**src/rtl/capture_readout_if.sv**
```systemverilog
// rtl/capture_readout_if.sv - outgoing byte stream handshake of the capture readout
interface capture_readout_if;
    logic [7:0] tx_data;
    logic       tx_valid;
    logic       tx_ready;

    modport master (
        output tx_data,
        output tx_valid,
        input  tx_ready
    );

    modport slave (
        input  tx_data,
        input  tx_valid,
        output tx_ready
    );
endinterface

```
**src/rtl/capture_readout.sv**
```systemverilog
// rtl/capture_readout.sv - post-trigger capture control and sample buffer dump (optional header via READOUT_HEADER_EN)
module capture_readout #(
    parameter int AW  = 10,
    parameter int PRE = 256
) (
    input  logic          clk,
    input  logic          rst,
    input  logic          trig,
    input  logic [AW-1:0] wptr_at_trig,
    output logic          cap_en,
    output logic [AW-1:0] rd_addr,
    input  logic [7:0]    rd_data,
    input  logic          rearm,
    output logic          busy,
    output logic          done,
    capture_readout_if.master tx
);

    localparam int            DEPTH  = 1 << AW;
    localparam logic [AW-1:0] PRE_A  = AW'(PRE);
    localparam logic [AW:0]   POST_N = (AW+1)'(DEPTH - PRE);
    localparam logic [AW-1:0] LAST   = AW'(DEPTH - 1);

    // S_HDR is only entered when the header option is compiled in.
    typedef enum logic [2:0] {
        S_CAPTURE,
        S_POST,
        S_HDR,
        S_READ,
        S_SEND,
        S_DONE
    } state_t;

    state_t        state;
    logic [AW:0]   post_cnt;
    logic [AW-1:0] byte_cnt;
    logic [AW-1:0] start;
    logic          rd_phase;   // 0: address just presented, 1: rd_data now valid
    logic          hdr_idx;    // which header byte is on the bus

    // Capture/readout sequencer; every output is registered here.
    always_ff @(posedge clk) begin
        if (rst) begin
            state       <= S_CAPTURE;
            cap_en      <= 1'b1;
            tx.tx_valid <= 1'b0;
            tx.tx_data  <= 8'h00;
            rd_addr     <= '0;
            busy        <= 1'b1;
            done        <= 1'b0;
            post_cnt    <= '0;
            byte_cnt    <= '0;
            start       <= '0;
            rd_phase    <= 1'b0;
            hdr_idx     <= 1'b0;
        end else begin
            done <= 1'b0;
            case (state)
                S_CAPTURE: begin
                    if (trig) begin
                        start    <= wptr_at_trig - PRE_A;
                        post_cnt <= POST_N;
                        state    <= S_POST;
                    end
                end
                S_POST: begin
                    post_cnt <= post_cnt - 1'b1;
                    if (post_cnt == (AW+1)'(1)) begin
                        cap_en   <= 1'b0;
                        rd_addr  <= start;
                        byte_cnt <= '0;
                        rd_phase <= 1'b0;
`ifdef READOUT_HEADER_EN
                        tx.tx_data  <= 8'hA5;
                        tx.tx_valid <= 1'b1;
                        hdr_idx     <= 1'b0;
                        state       <= S_HDR;
`else
                        state       <= S_READ;
`endif
                    end
                end
                S_HDR: begin
                    // tx_valid is held high for both header bytes.
                    if (tx.tx_ready) begin
                        if (!hdr_idx) begin
                            tx.tx_data <= 8'h5A;
                            hdr_idx    <= 1'b1;
                        end else begin
                            tx.tx_valid <= 1'b0;
                            state       <= S_READ;
                        end
                    end
                end
                S_READ: begin
                    // Wait one cycle for the synchronous RAM before loading.
                    if (!rd_phase) begin
                        rd_phase <= 1'b1;
                    end else begin
                        tx.tx_data  <= rd_data;
                        tx.tx_valid <= 1'b1;
                        state       <= S_SEND;
                    end
                end
                S_SEND: begin
                    if (tx.tx_ready) begin
                        tx.tx_valid <= 1'b0;
                        rd_addr     <= rd_addr + 1'b1;
                        byte_cnt    <= byte_cnt + 1'b1;
                        rd_phase    <= 1'b0;
                        if (byte_cnt == LAST) begin
                            state <= S_DONE;
                            busy  <= 1'b0;
                            done  <= 1'b1;
                        end else begin
                            state <= S_READ;
                        end
                    end
                end
                S_DONE: begin
                    if (rearm) begin
                        state  <= S_CAPTURE;
                        cap_en <= 1'b1;
                        busy   <= 1'b1;
                    end
                end
                default: state <= S_CAPTURE;
            endcase
        end
    end

endmodule
```
**src/flat_wrapper.sv**
```systemverilog
// flat-port wrapper written by rule: the top's interface ports become plain ports
module capture_readout_flat 
#(
    parameter int AW  = 10,
    parameter int PRE = 256
)
  (clk, rst, trig, wptr_at_trig, cap_en, rd_addr, rd_data, rearm, busy, done, tx_tx_data, tx_tx_valid, tx_tx_ready);
  capture_readout_if tx_i ();
  input  logic clk;
  input  logic rst;
  input  logic trig;
  input  logic [AW-1:0] wptr_at_trig;
  output logic cap_en;
  output logic [AW-1:0] rd_addr;
  input  logic [7:0] rd_data;
  input  logic rearm;
  output logic busy;
  output logic done;
  output wire logic [$bits(tx_i.tx_data)-1:0] tx_tx_data;
  output wire logic [$bits(tx_i.tx_valid)-1:0] tx_tx_valid;
  input wire logic [$bits(tx_i.tx_ready)-1:0] tx_tx_ready;
  assign tx_tx_data = tx_i.tx_data;
  assign tx_tx_valid = tx_i.tx_valid;
  assign tx_i.tx_ready = tx_tx_ready;
  capture_readout #(.AW(AW), .PRE(PRE)) u_core (.clk(clk), .rst(rst), .trig(trig), .wptr_at_trig(wptr_at_trig), .cap_en(cap_en), .rd_addr(rd_addr), .rd_data(rd_data), .rearm(rearm), .busy(busy), .done(done), .tx(tx_i));
endmodule
```
**config.mk**
```make
export PLATFORM = ihp-sg13g2
export DESIGN_NAME = capture_readout_flat
export DESIGN_NICKNAME = d
export VERILOG_FILES = /design/src/rtl/capture_readout_if.sv /design/src/rtl/capture_readout.sv /design/src/flat_wrapper.sv
export SDC_FILE = /design/constraint.sdc
export NUM_CORES = 1
export LEC_CHECK = 0
export BUFFER_PORTS_ARGS = -buffer_cell sg13g2_buf_1
export CAP_MARGIN = 25
export CORE_AREA = 24 24 126 129
export CTS_BUF_LIST = sg13g2_buf_2 sg13g2_buf_4 sg13g2_buf_8
export CTS_CLUSTER_DIAMETER = 40
export CTS_CLUSTER_SIZE = 8
export DETAILED_ROUTE_END_ITERATION = 6
export DIE_AREA = 0 0 150 153
export GPL_TIMING_DRIVEN = 0
export HOLD_SLACK_MARGIN = 0.06
export PLACE_DENSITY_LB_ADDON = 0.1
export SETUP_SLACK_MARGIN = 0.1
export SYNTH_ARGS = -nofsm -noshare
export SYNTH_HDL_FRONTEND = slang
export SYNTH_SLANG_ARGS = --single-unit
```
**constraint.sdc**
```tcl
create_clock -name clk -period 1.75 [get_ports clk]
set_clock_uncertainty 0.1 [all_clocks]
set_input_delay 0.2625 -clock clk [delete_from_list [all_inputs] [get_ports clk]]
set_output_delay 0.2625 -clock clk [all_outputs]
set_load 0.02 [all_outputs]
```
==> results of run 1 <==
[sequential cells by signal (all words and copies together), names as in the netlist]
signal and count:
u_core.rd_phase 1, u_core.busy 1, u_core.post_cnt 11, u_core.rd_addr 10
u_core.hdr_idx 1, u_core.state 3, u_core.done 1, u_core.start 10
u_core.tx.tx_valid 1, u_core.cap_en 1, u_core.byte_cnt 10, u_core.tx.tx_data 8
[kinds of logic (layout without fill, tap and decap cells)]
family	Yosys count	count (layout)	synth area share (%)
flip-flops	58	58	48.1
multiplexers	4	4	1.23
AND/OR/NAND/NOR	179	179	28.7
other	1	58	0.123
XOR/XNOR	3	3	0.736
buffers and inverters	43	154	6.05
AO/OA/AOI/OAI	93	93	15.2
[through the flow]
stage	utilization [%]	total power (uW)	worst slack [ns]
after floorplan	-	2990	0.517
after global placement	64.0	3200	0.284
after detailed placement	65.5	3270	-0.0844
after CTS	72.4	4400	0.113
after global routing	72.8	4640	0.0960
final	72.8	4410	0.183
[Yosys cell counts, types with 3 or more instances]
cell type	n	area (um^2)
and4_1	3	43.5
mux2_1	4	72.6
nand3b_1	8	102
nor4_2	3	65.3
nor2b_1	12	109
and2_1	13	118
or2_1	6	54.4
or4_1	3	43.5
nand4_1	5	54.4
a221oi_1	4	58.1
buf_4	5	72.6
nand3_1	16	145
or3_1	5	63.5
nor2_1	29	210
nor4_1	8	87.1
nor3_1	16	145
a21o_1	3	38.1
buf_2	5	45.4
a21oi_1	47	426
buf_1	13	94.3
o21ai_1	30	272
inv_1	18	98.0
a22oi_1	8	86.8
nand2_1	35	254
nand2b_1	5	45.4
and3_1	8	102
dfrbpq_1	58	2840
[layout make-up]
class / instances / area, um^2
Sequential cell: 58 / 2840
Buffer: 25 / 259
Fill cell: 498 / 2820
Inverter: 18 / 98.0
Clock inverter: 6 / 32.7
Clock buffer: 17 / 392
Timing Repair Buffer: 88 / 806
Tie cell: 58 / 421
Multi-Input combinational cell: 279 / 2710
[layout by cell type, fill, tap and decap left out, drive strengths merged, types with 3 or more instances in the layout]
cell type / count
a221oi: 4
tiehi: 58
nor2: 29
nand2: 36
nor4: 11
nand3b: 8
nor2b: 13
dlygate4sd3: 17
and3: 8
and4: 3
or2: 6
inv: 24
mux2: 4
nor3: 16
o21ai: 30
nand2b: 7
and2: 13
a21oi: 48
or4: 3
or3: 5
nand3: 16
nand4: 5
dfrbpq: 58
buf: 113
a21o: 3
a22oi: 8
[power breakdown]
group          internal [uW]  switching [uW]
logic                    514             638
clock network            697             389
registers               2080            97.4
total                   3290            1120
[what timing repair did]
| action | 4_1_cts | 5_1_grt |
|---|---|---|
| pin swaps | 0 | 5 |
| setup buffers | 0 | 5 |
| gates resized for setup | 7 | 2 |
| hold buffers | 17 | 0 |
| endpoints found under the setup margin | 29 | 28 |
| hold endpoints to repair | 17 | 0 |
| cloned | 0 | 0 |
[critical path, stage by stage (launching register included)]
cell and delay [ns]:
dfrbpq_1 0.21, buf_2 0.10, buf_1 0.14, or2_1 0.14, nor4_2 0.19, a21oi_2 0.12
buf_4 0.10, buf_2 0.13, o21ai_1 0.13, a21oi_1 0.08
[worst min-delay path by stage]
stage | endpoint | slack, ns | cells after the start
floorplan | u_core.start[9] | 0.17 | 2
global placement | u_core.start[4] | 0.19 | 2
detailed placement | u_core.tx.tx_data[4] | 0.19 | 2
CTS | u_core.busy | 0.06 | 3
global route | u_core.busy | 0.06 | 3
finish | u_core.busy | 0.07 | 3
[routing by layer]
| metal | vias to the layer above | part of all wire (%) | track usage [%] | wire length [um] |
|---|---|---|---|---|
| Metal1 | 1656 | - | - | - |
| Metal2 | 1386 | 55 | 20.6 | 6790 |
| Metal4 | 2 | 4.3 | 0.196 | 536 |
| Metal5 | - | 0.057 | 0 | 7 |
| Metal3 | 85 | 41 | 11.0 | 5050 |
==> results_dict.tcl, run 1 <==
set metrics [dict create \
    gp_congestion 0.480 \
    ant_nets 0 \
    hp-start "rst" \
    critPathKind "register to register" \
    stdcell_count 549 \
    synthDistinctLibCells 35 \
    cp.required_ns 1.85 \
    fin_tns_setup_ns 0 \
    drtPass1Iterations 4 \
    ys.flop_type "dfrbpq_1" \
    max_slew_margin_pct 82.9 \
    coreArea_um2 10400 \
    cts_made_buffers 17 \
    layout.nets 568 \
    die_h_um 153 \
    die_area_um2 23000 \
    io_pins 45 \
    rsz0062_at_grt "false" \
    syn_avg_cell_area_um2 15.5 \
    reg2reg_depth 9 \
    clk_pin_slew_ns 0.03 \
    drv_fanout 1 \
    end_kind "register" \
    via_count 3129 \
    drv_cap 0 \
    grt_pass1_vias 3064 \
    dieWidth_um 150 \
    violations "max-fanout violations" \
    slew_violations 0 \
    finalCriticalPeriod_ns 1.57 \
    hp-class "input pin to register" \
    cts-htree-levels 4 \
    gr-total-overflow 0 \
    cts_root_buffer "buf_4" \
    timing.hold.ws_ns 0.0711 \
    r2r_end "u_core.byte_cnt[9]" \
    antenna_found_initial 0 \
    io_buffers 44 \
    dp_cells 504 \
    grt_max_degree 17 \
    syn_to_final_growth_pct 27.9 \
    syn_area_um2 5910 \
    vias_per_cell 5.70 \
    cp-start-kind "register" \
    drtIter0Drc 286 \
    status "finished with violations" \
    max_freq_mhz 638 \
    grt_pass1_wl_mm 19.8 \
    tightest_slew_ns 0.430 \
    start_util_pct 56.9 \
    power.density_nw_per_um2 583 \
    cp-startpoint "u_core.state[2]" \
    hold_violations 0 \
    wl_per_cell_um 22.5 \
    fin_crit_sh_pct 89.5 \
    synth_seq_cells 58 \
    final-setup-viol-count 0 \
    clk_latency_ns 0.33 \
    cts_num_sinks 58 \
    syn_inst 381 \
    path_max_fanout 8 \
    rows 27 \
    clk_path_buf_depth 2 \
    final_area_um2 7560 \
    dp_hpwl_mm 9.34 \
    taps 0 \
    p_leak_uw 0.218 \
    drc_errors 0 \
    drive_gt1_share_pct 8.38 \
    ir_drop_mv 5.61 \
    wirelength_mm 12.4 \
    endpoint "u_core.byte_cnt[9]" \
    synth_warnings 1 \
    reg2reg_from "u_core.state[2]" \
    place_area_um2 6810 \
    r2r_slack_ns 0.18 \
    num_antenna_cells 0 \
    seq_area_frac_synth_pct 48.1 \
    critical_path_arrival_ns 1.67 \
    cts_tree "built" \
    grt_usage_pct 7.70 \
]
Power figures use the tool's default switching activity.
==> inputs of run 2 (changes only) <==
--- a/config.mk
+++ b/config.mk
@@ -7,13 +7,12 @@
 export LEC_CHECK = 0
 export BUFFER_PORTS_ARGS = -buffer_cell sg13g2_buf_1
 export CAP_MARGIN = 25
-export CORE_AREA = 24 24 126 129
+export CORE_AREA = 24 24 147 150
 export CTS_BUF_LIST = sg13g2_buf_2 sg13g2_buf_4 sg13g2_buf_8
 export CTS_CLUSTER_DIAMETER = 40
 export CTS_CLUSTER_SIZE = 8
 export DETAILED_ROUTE_END_ITERATION = 6
-export DIE_AREA = 0 0 150 153
-export GPL_TIMING_DRIVEN = 0
+export DIE_AREA = 0 0 171 174
 export HOLD_SLACK_MARGIN = 0.06
 export PLACE_DENSITY_LB_ADDON = 0.1
 export SETUP_SLACK_MARGIN = 0.1
==> constraint.sdc (replaced) <==
create_clock -name clk -period 1.75 [get_ports clk]
set_clock_uncertainty 0.1 [all_clocks]
set_input_delay 0 -clock clk [delete_from_list [all_inputs] [get_ports clk]]
set_output_delay 0 -clock clk [all_outputs]
set_load 0.02 [all_outputs]
==> run 2 against run 1 <==
Compared with the run above: setup slack better by 0.064 ns; maximum frequency up 4.3%; clock power about the same; core utilization down 22 points; the run still ends with max-fanout violations unresolved; highest routed layer is now Metal4; hold slack better by 0.032 ns; via count down 4.3%; largest cell class unchanged; wire length down 6.7%.
==> results_dict.tcl, run 2 (synthesis results as in run 1) <==
set metrics [dict create \
    fin_crit_sh_pct 85.9 \
    use_metal4_pct 0 \
    coreArea_um2 14900 \
    tightest_slew_ns 0.331 \
    fin_tns_setup_ns 0 \
    top_register "u_core.post_cnt" \
    max_freq_mhz 665 \
    ant_nets 0 \
    p_leak_uw 0.487 \
    swShare_pct 25.3 \
    die_area_um2 29800 \
    switchingPower_uw 1100 \
    slew_violations 0 \
    layout.nets 565 \
    final_cell_mix "buf_1 (75), dfrbpq_1 (58), tiehi (58)" \
    rsz0062_at_grt "false" \
    drv_fanout 1 \
    status "finished with violations" \
    taps 0 \
    num_antenna_cells 0 \
    wl_per_cell_um 21.2 \
    io_buffers 44 \
    end_kind "register" \
    cts-htree-levels 4 \
    grt_pass1_wl_mm 19.2 \
    cts_made_buffers 17 \
    ir_drop_mv 11.0 \
    io_pins 45 \
    gp_congestion 0.481 \
    use_metal3_pct 9.13 \
    grt_pass1_vias 3120 \
    dp_hpwl_mm 8.56 \
    path_max_fanout 6 \
    stdcell_count 546 \
    max_slew_margin_pct 86.8 \
    drive_gt1_share_pct 5.49 \
    metal3_length_mm 5.20 \
    power.density_nw_per_um2 572 \
    timing.hold.ws_ns 0.103 \
    drtIter0Drc 127 \
    holdPathStages 4 \
    seqPwrFrac_pct 50.4 \
    final-setup-viol-count 0 \
    layout.cells.most_common "buf_1" \
    dieWidth_um 171 \
    drv_cap 0 \
    cp.required_ns 1.87 \
    comb_power_share_pct 24.4 \
    drt-metal2-wl_mm 6.28 \
    violations "max-fanout violations" \
    dp_cells 488 \
    wirelength_mm 11.6 \
    via_count 2994 \
    vias_per_cell 5.48 \
    die_h_um 174 \
    critPathKind "register to register" \
    finalCriticalPeriod_ns 1.50 \
    antenna_found_initial 0 \
    gr-total-overflow 0 \
    clk_path_buf_depth 2 \
    drc_errors 0 \
    cts_tree "built" \
    syn_to_final_growth_pct 28.4 \
    reg2reg_depth 6 \
    grt_usage_pct 5.57 \
    grt_use_metal2_pct 13.6 \
    busiest_layer "Metal2" \
    wl_metal4_um 81 \
    cp-start-kind "register" \
    cts_root_buffer "buf_4" \
    rows 32 \
    cts_num_sinks 58 \
    clkPwrFrac_pct 25.2 \
    critical_path_arrival_ns 1.62 \
    largest_reg_flops 11 \
    hold_violations 0 \
    clk_pin_slew_ns 0.03 \
    p_int_uw 3240 \
    start_util_pct 39.8 \
    drtPass1Iterations 4 \
    clk_latency_ns 0.34 \
    grt_max_degree 17 \
    hp-class "input pin to register" \
]
==> run 2: per-stage QoR <==
step | setup WS, ns | utilization (%) | instance area (um^2) | total power, uW
2_1_floorplan | 0.517 | - | 6330 | 2990
3_3_place_gp | 0.343 | 44.6 | 6630 | 3180
3_5_place_dp | 0.311 | 44.6 | 6630 | 3190
4_1_cts | 0.179 | 50.9 | 7560 | 4360
5_1_grt | 0.113 | 51.1 | 7600 | 4590
6_report | 0.247 | 51.1 | 7600 | 4340
==> run 2: layout make-up <==
cell class	instances	area, um^2
Inverter	18	98.0
Multi-Input combinational cell	279	2710
Clock buffer	17	392
Fill cell	879	7270
Timing Repair Buffer	110	1100
Tie cell	58	421
Sequential cell	58	2840
Clock inverter	6	32.7
==> run 2: path summary, 6_finish.rpt <==
check / from / end / slack, ns
worst max-delay path: u_core.state[1] / u_core.tx.tx_data[0] / 0.25
worst min-delay path: wptr_at_trig[6] / u_core.start[6] / 0.10
worst max register to register: u_core.state[1] / u_core.tx.tx_data[0] / 0.25
worst min register to register: u_core.start[4] / u_core.start[4] / 0.20
==> run 2: power groups by stage <==
| stage | clock network, uW | registers (uW) | logic (uW) |
|---|---|---|---|
| 3_5_place_dp | 0 | 2210 | 984 |
| 3_3_place_gp | 0 | 2200 | 979 |
| 6_report | 1090 | 2190 | 1060 |
| 2_1_floorplan | 0 | 2180 | 812 |
| 4_1_cts | 1130 | 2190 | 1040 |
| 5_1_grt | 1180 | 2210 | 1190 |
==> run 2: routing by layer <==
metal / vias up / part of all wire (%)
Metal2: 1330 / 54
Metal1: 1642 / -
Metal4: 0 / 0.70
Metal3: 22 / 45
Metal5: - / 0
==> run 2: worst max-delay path: stages (launching register included) <==
cell and delay, ns:
dfrbpq_1 0.22, nor2b_2 0.18, and3_1 0.21, buf_1 0.16
a22oi_1 0.08, nor2_1 0.06, dlygate4sd3_1 0.37
==> run 2: what timing repair did <==
action,4_1_cts,5_1_grt
setup endpoints to repair,0,9
resized for setup,0,1
setup buffers,0,4
hold buffers,31,0
hold endpoints to repair,42,0
==> inputs of run 3 (changes only) <==
--- a/config.mk
+++ b/config.mk
@@ -7,12 +7,12 @@
 export LEC_CHECK = 0
 export BUFFER_PORTS_ARGS = -buffer_cell sg13g2_buf_1
 export CAP_MARGIN = 25
-export CORE_AREA = 24 24 147 150
+export CORE_AREA = 22 22 145 148
 export CTS_BUF_LIST = sg13g2_buf_2 sg13g2_buf_4 sg13g2_buf_8
 export CTS_CLUSTER_DIAMETER = 40
 export CTS_CLUSTER_SIZE = 8
 export DETAILED_ROUTE_END_ITERATION = 6
-export DIE_AREA = 0 0 171 174
+export DIE_AREA = 0 0 167 170
 export HOLD_SLACK_MARGIN = 0.06
 export PLACE_DENSITY_LB_ADDON = 0.1
 export SETUP_SLACK_MARGIN = 0.1
==> run 3 against run 2 <==
Compared with the run above: the run still ends with max-fanout violations unresolved; core utilization shrank 2.6 points; via count grew 0.13%; non-clock buffer count shrank 10; final cell count shrank 1.8%; setup slack is essentially flat; critical path depth is the same; critical endpoint is now u_core.start[2]; largest power group unchanged.
==> results_dict.tcl, run 3 (synthesis results as in run 1) <==
set metrics [dict create \
    fin_tns_setup_ns 0 \
    io_buffers 44 \
    status "finished with violations" \
    max_slew_margin_pct 87.4 \
    gp_congestion 0.513 \
    wirelength_mm 11.5 \
    dp_hpwl_mm 8.57 \
    max_stage_delay_ns 0.39 \
    top_register "u_core.post_cnt" \
    path_cells "buf_1 > buf_1 > nor4_2 > nand2_1 > dlygate4sd3_1 > a21oi_1" \
    end_kind "register" \
    path_delay_family "buffers and inverters" \
    grt_pass1_wl_mm 19.0 \
    grt_pass1_vias 3117 \
    max_freq_mhz 665 \
    cp-start-kind "register" \
    drv_cap 0 \
    critPathMostFrequentCell "buf_1" \
    cp.required_ns 1.85 \
    final_cell_mix "buf_1 (76), dfrbpq_1 (58), tiehi (58)" \
    gr-total-overflow 0 \
    finalCriticalPeriod_ns 1.50 \
    stdcell_count 536 \
    drtPass1Iterations 4 \
    io_pins 45 \
    via_count 2998 \
    total_power_uw 4300 \
    cts_tree "built" \
    die_h_um 170 \
    num_antenna_cells 0 \
    largest_reg_flops 11 \
    critical_path_arrival_ns 1.60 \
    cts-htree-levels 4 \
    layout.nets 555 \
    slowest_stage "dlygate4sd3_1" \
    hp-class "input pin to register" \
    hold_violations 0 \
    ant_nets 0 \
    cts_num_sinks 58 \
    power.density_nw_per_um2 579 \
    grt_max_degree 17 \
    clk_pin_slew_ns 0.03 \
    grt_usage_pct 5.81 \
    post_cts.repair.setup_buffers 0 \
    drt-metal2-wl_mm 6.07 \
    clk_path_buf_depth 2 \
    violations "max-fanout violations" \
    fin_crit_sh_pct 85.9 \
    path_max_fanout 8 \
    slew_violations 0 \
    drive_gt1_share_pct 4.85 \
    cts_root_buffer "buf_4" \
    start_util_pct 38.6 \
    p_leak_uw 0.522 \
    ir_drop_mv 13.1 \
    rows 33 \
    timing.hold.ws_ns 0.107 \
    critPathKind "register to register" \
    drc_errors 0 \
    tightest_slew_ns 0.315 \
    syn_to_final_growth_pct 25.6 \
    vias_per_cell 5.59 \
    drv_fanout 1 \
    rsz0062_at_grt "false" \
    metal3_length_mm 5.20 \
    antenna_found_initial 0 \
    final-setup-viol-count 0 \
    die_area_um2 28400 \
    clk_latency_ns 0.33 \
    wl_metal4_um 190 \
    taps 0 \
    layout.cells.most_common "buf_1" \
    dieWidth_um 167 \
    drtIter0Drc 96 \
    coreArea_um2 15300 \
    critPathBufInv 3 \
    wl_per_cell_um 21.4 \
    cts_made_buffers 17 \
    dp_cells 490 \
]
run 3: final timing paths:
check | startpoint | to | slack (ns) | cells past startpoint
worst min-delay path | wptr_at_trig[7] | u_core.start[7] | 0.11 | 4
worst min register to register | u_core.start[6] | u_core.start[6] | 0.20 | 2
worst max register to register | u_core.state[2] | u_core.start[2] | 0.25 | 6
worst max-delay path | u_core.state[2] | u_core.start[2] | 0.25 | 6
run 3: final cells by class:
type                    count  area, um^2
tie cells                  58         421
clock buffers              17         392
multi-input cells         279        2710
inverters                  18        98.0
repair buffers            100         936
flip-flops and latches     58        2840
clock inverters             6        32.7
fillers                   938        7900
run 3: timing repair:
item / CTS / global route
gates resized for setup: 0 / 0
hold buffers: 23 / 0
hold endpoints to repair: 40 / 0
run 3: worst register-to-register path, delay by kind of cell, from the launching register on:
| kind | cells | stage delay, ns |
|---|---|---|
| flops | 1 | 0.17 |
| buf+inv | 3 | 0.69 |
| simple gates | 2 | 0.36 |
| compound gates | 1 | 0.06 |
run 3: power by group:
group | internal, uW | switching (uW)
sequential | 2080 | 113
clock | 697 | 396
combinational | 433 | 588
run 3: metal layers:
metal	share of wire [%]	GRT usage, %	vias to the layer above
Metal1	-	-	1629
Metal2	53	14.6	1343
Metal3	45	9.28	26
Metal4	1.7	0	0
Metal5	0	0	-
run 3: stage by stage:
stage,cell area (um^2),utilization (%),setup slack (ns)
floorplan,6330,-,0.517
global placement,6630,43.2,0.371
detailed placement,6630,43.2,0.279
CTS,7430,48.5,0.248
global route,7430,48.5,0.133
finish,7430,48.5,0.247
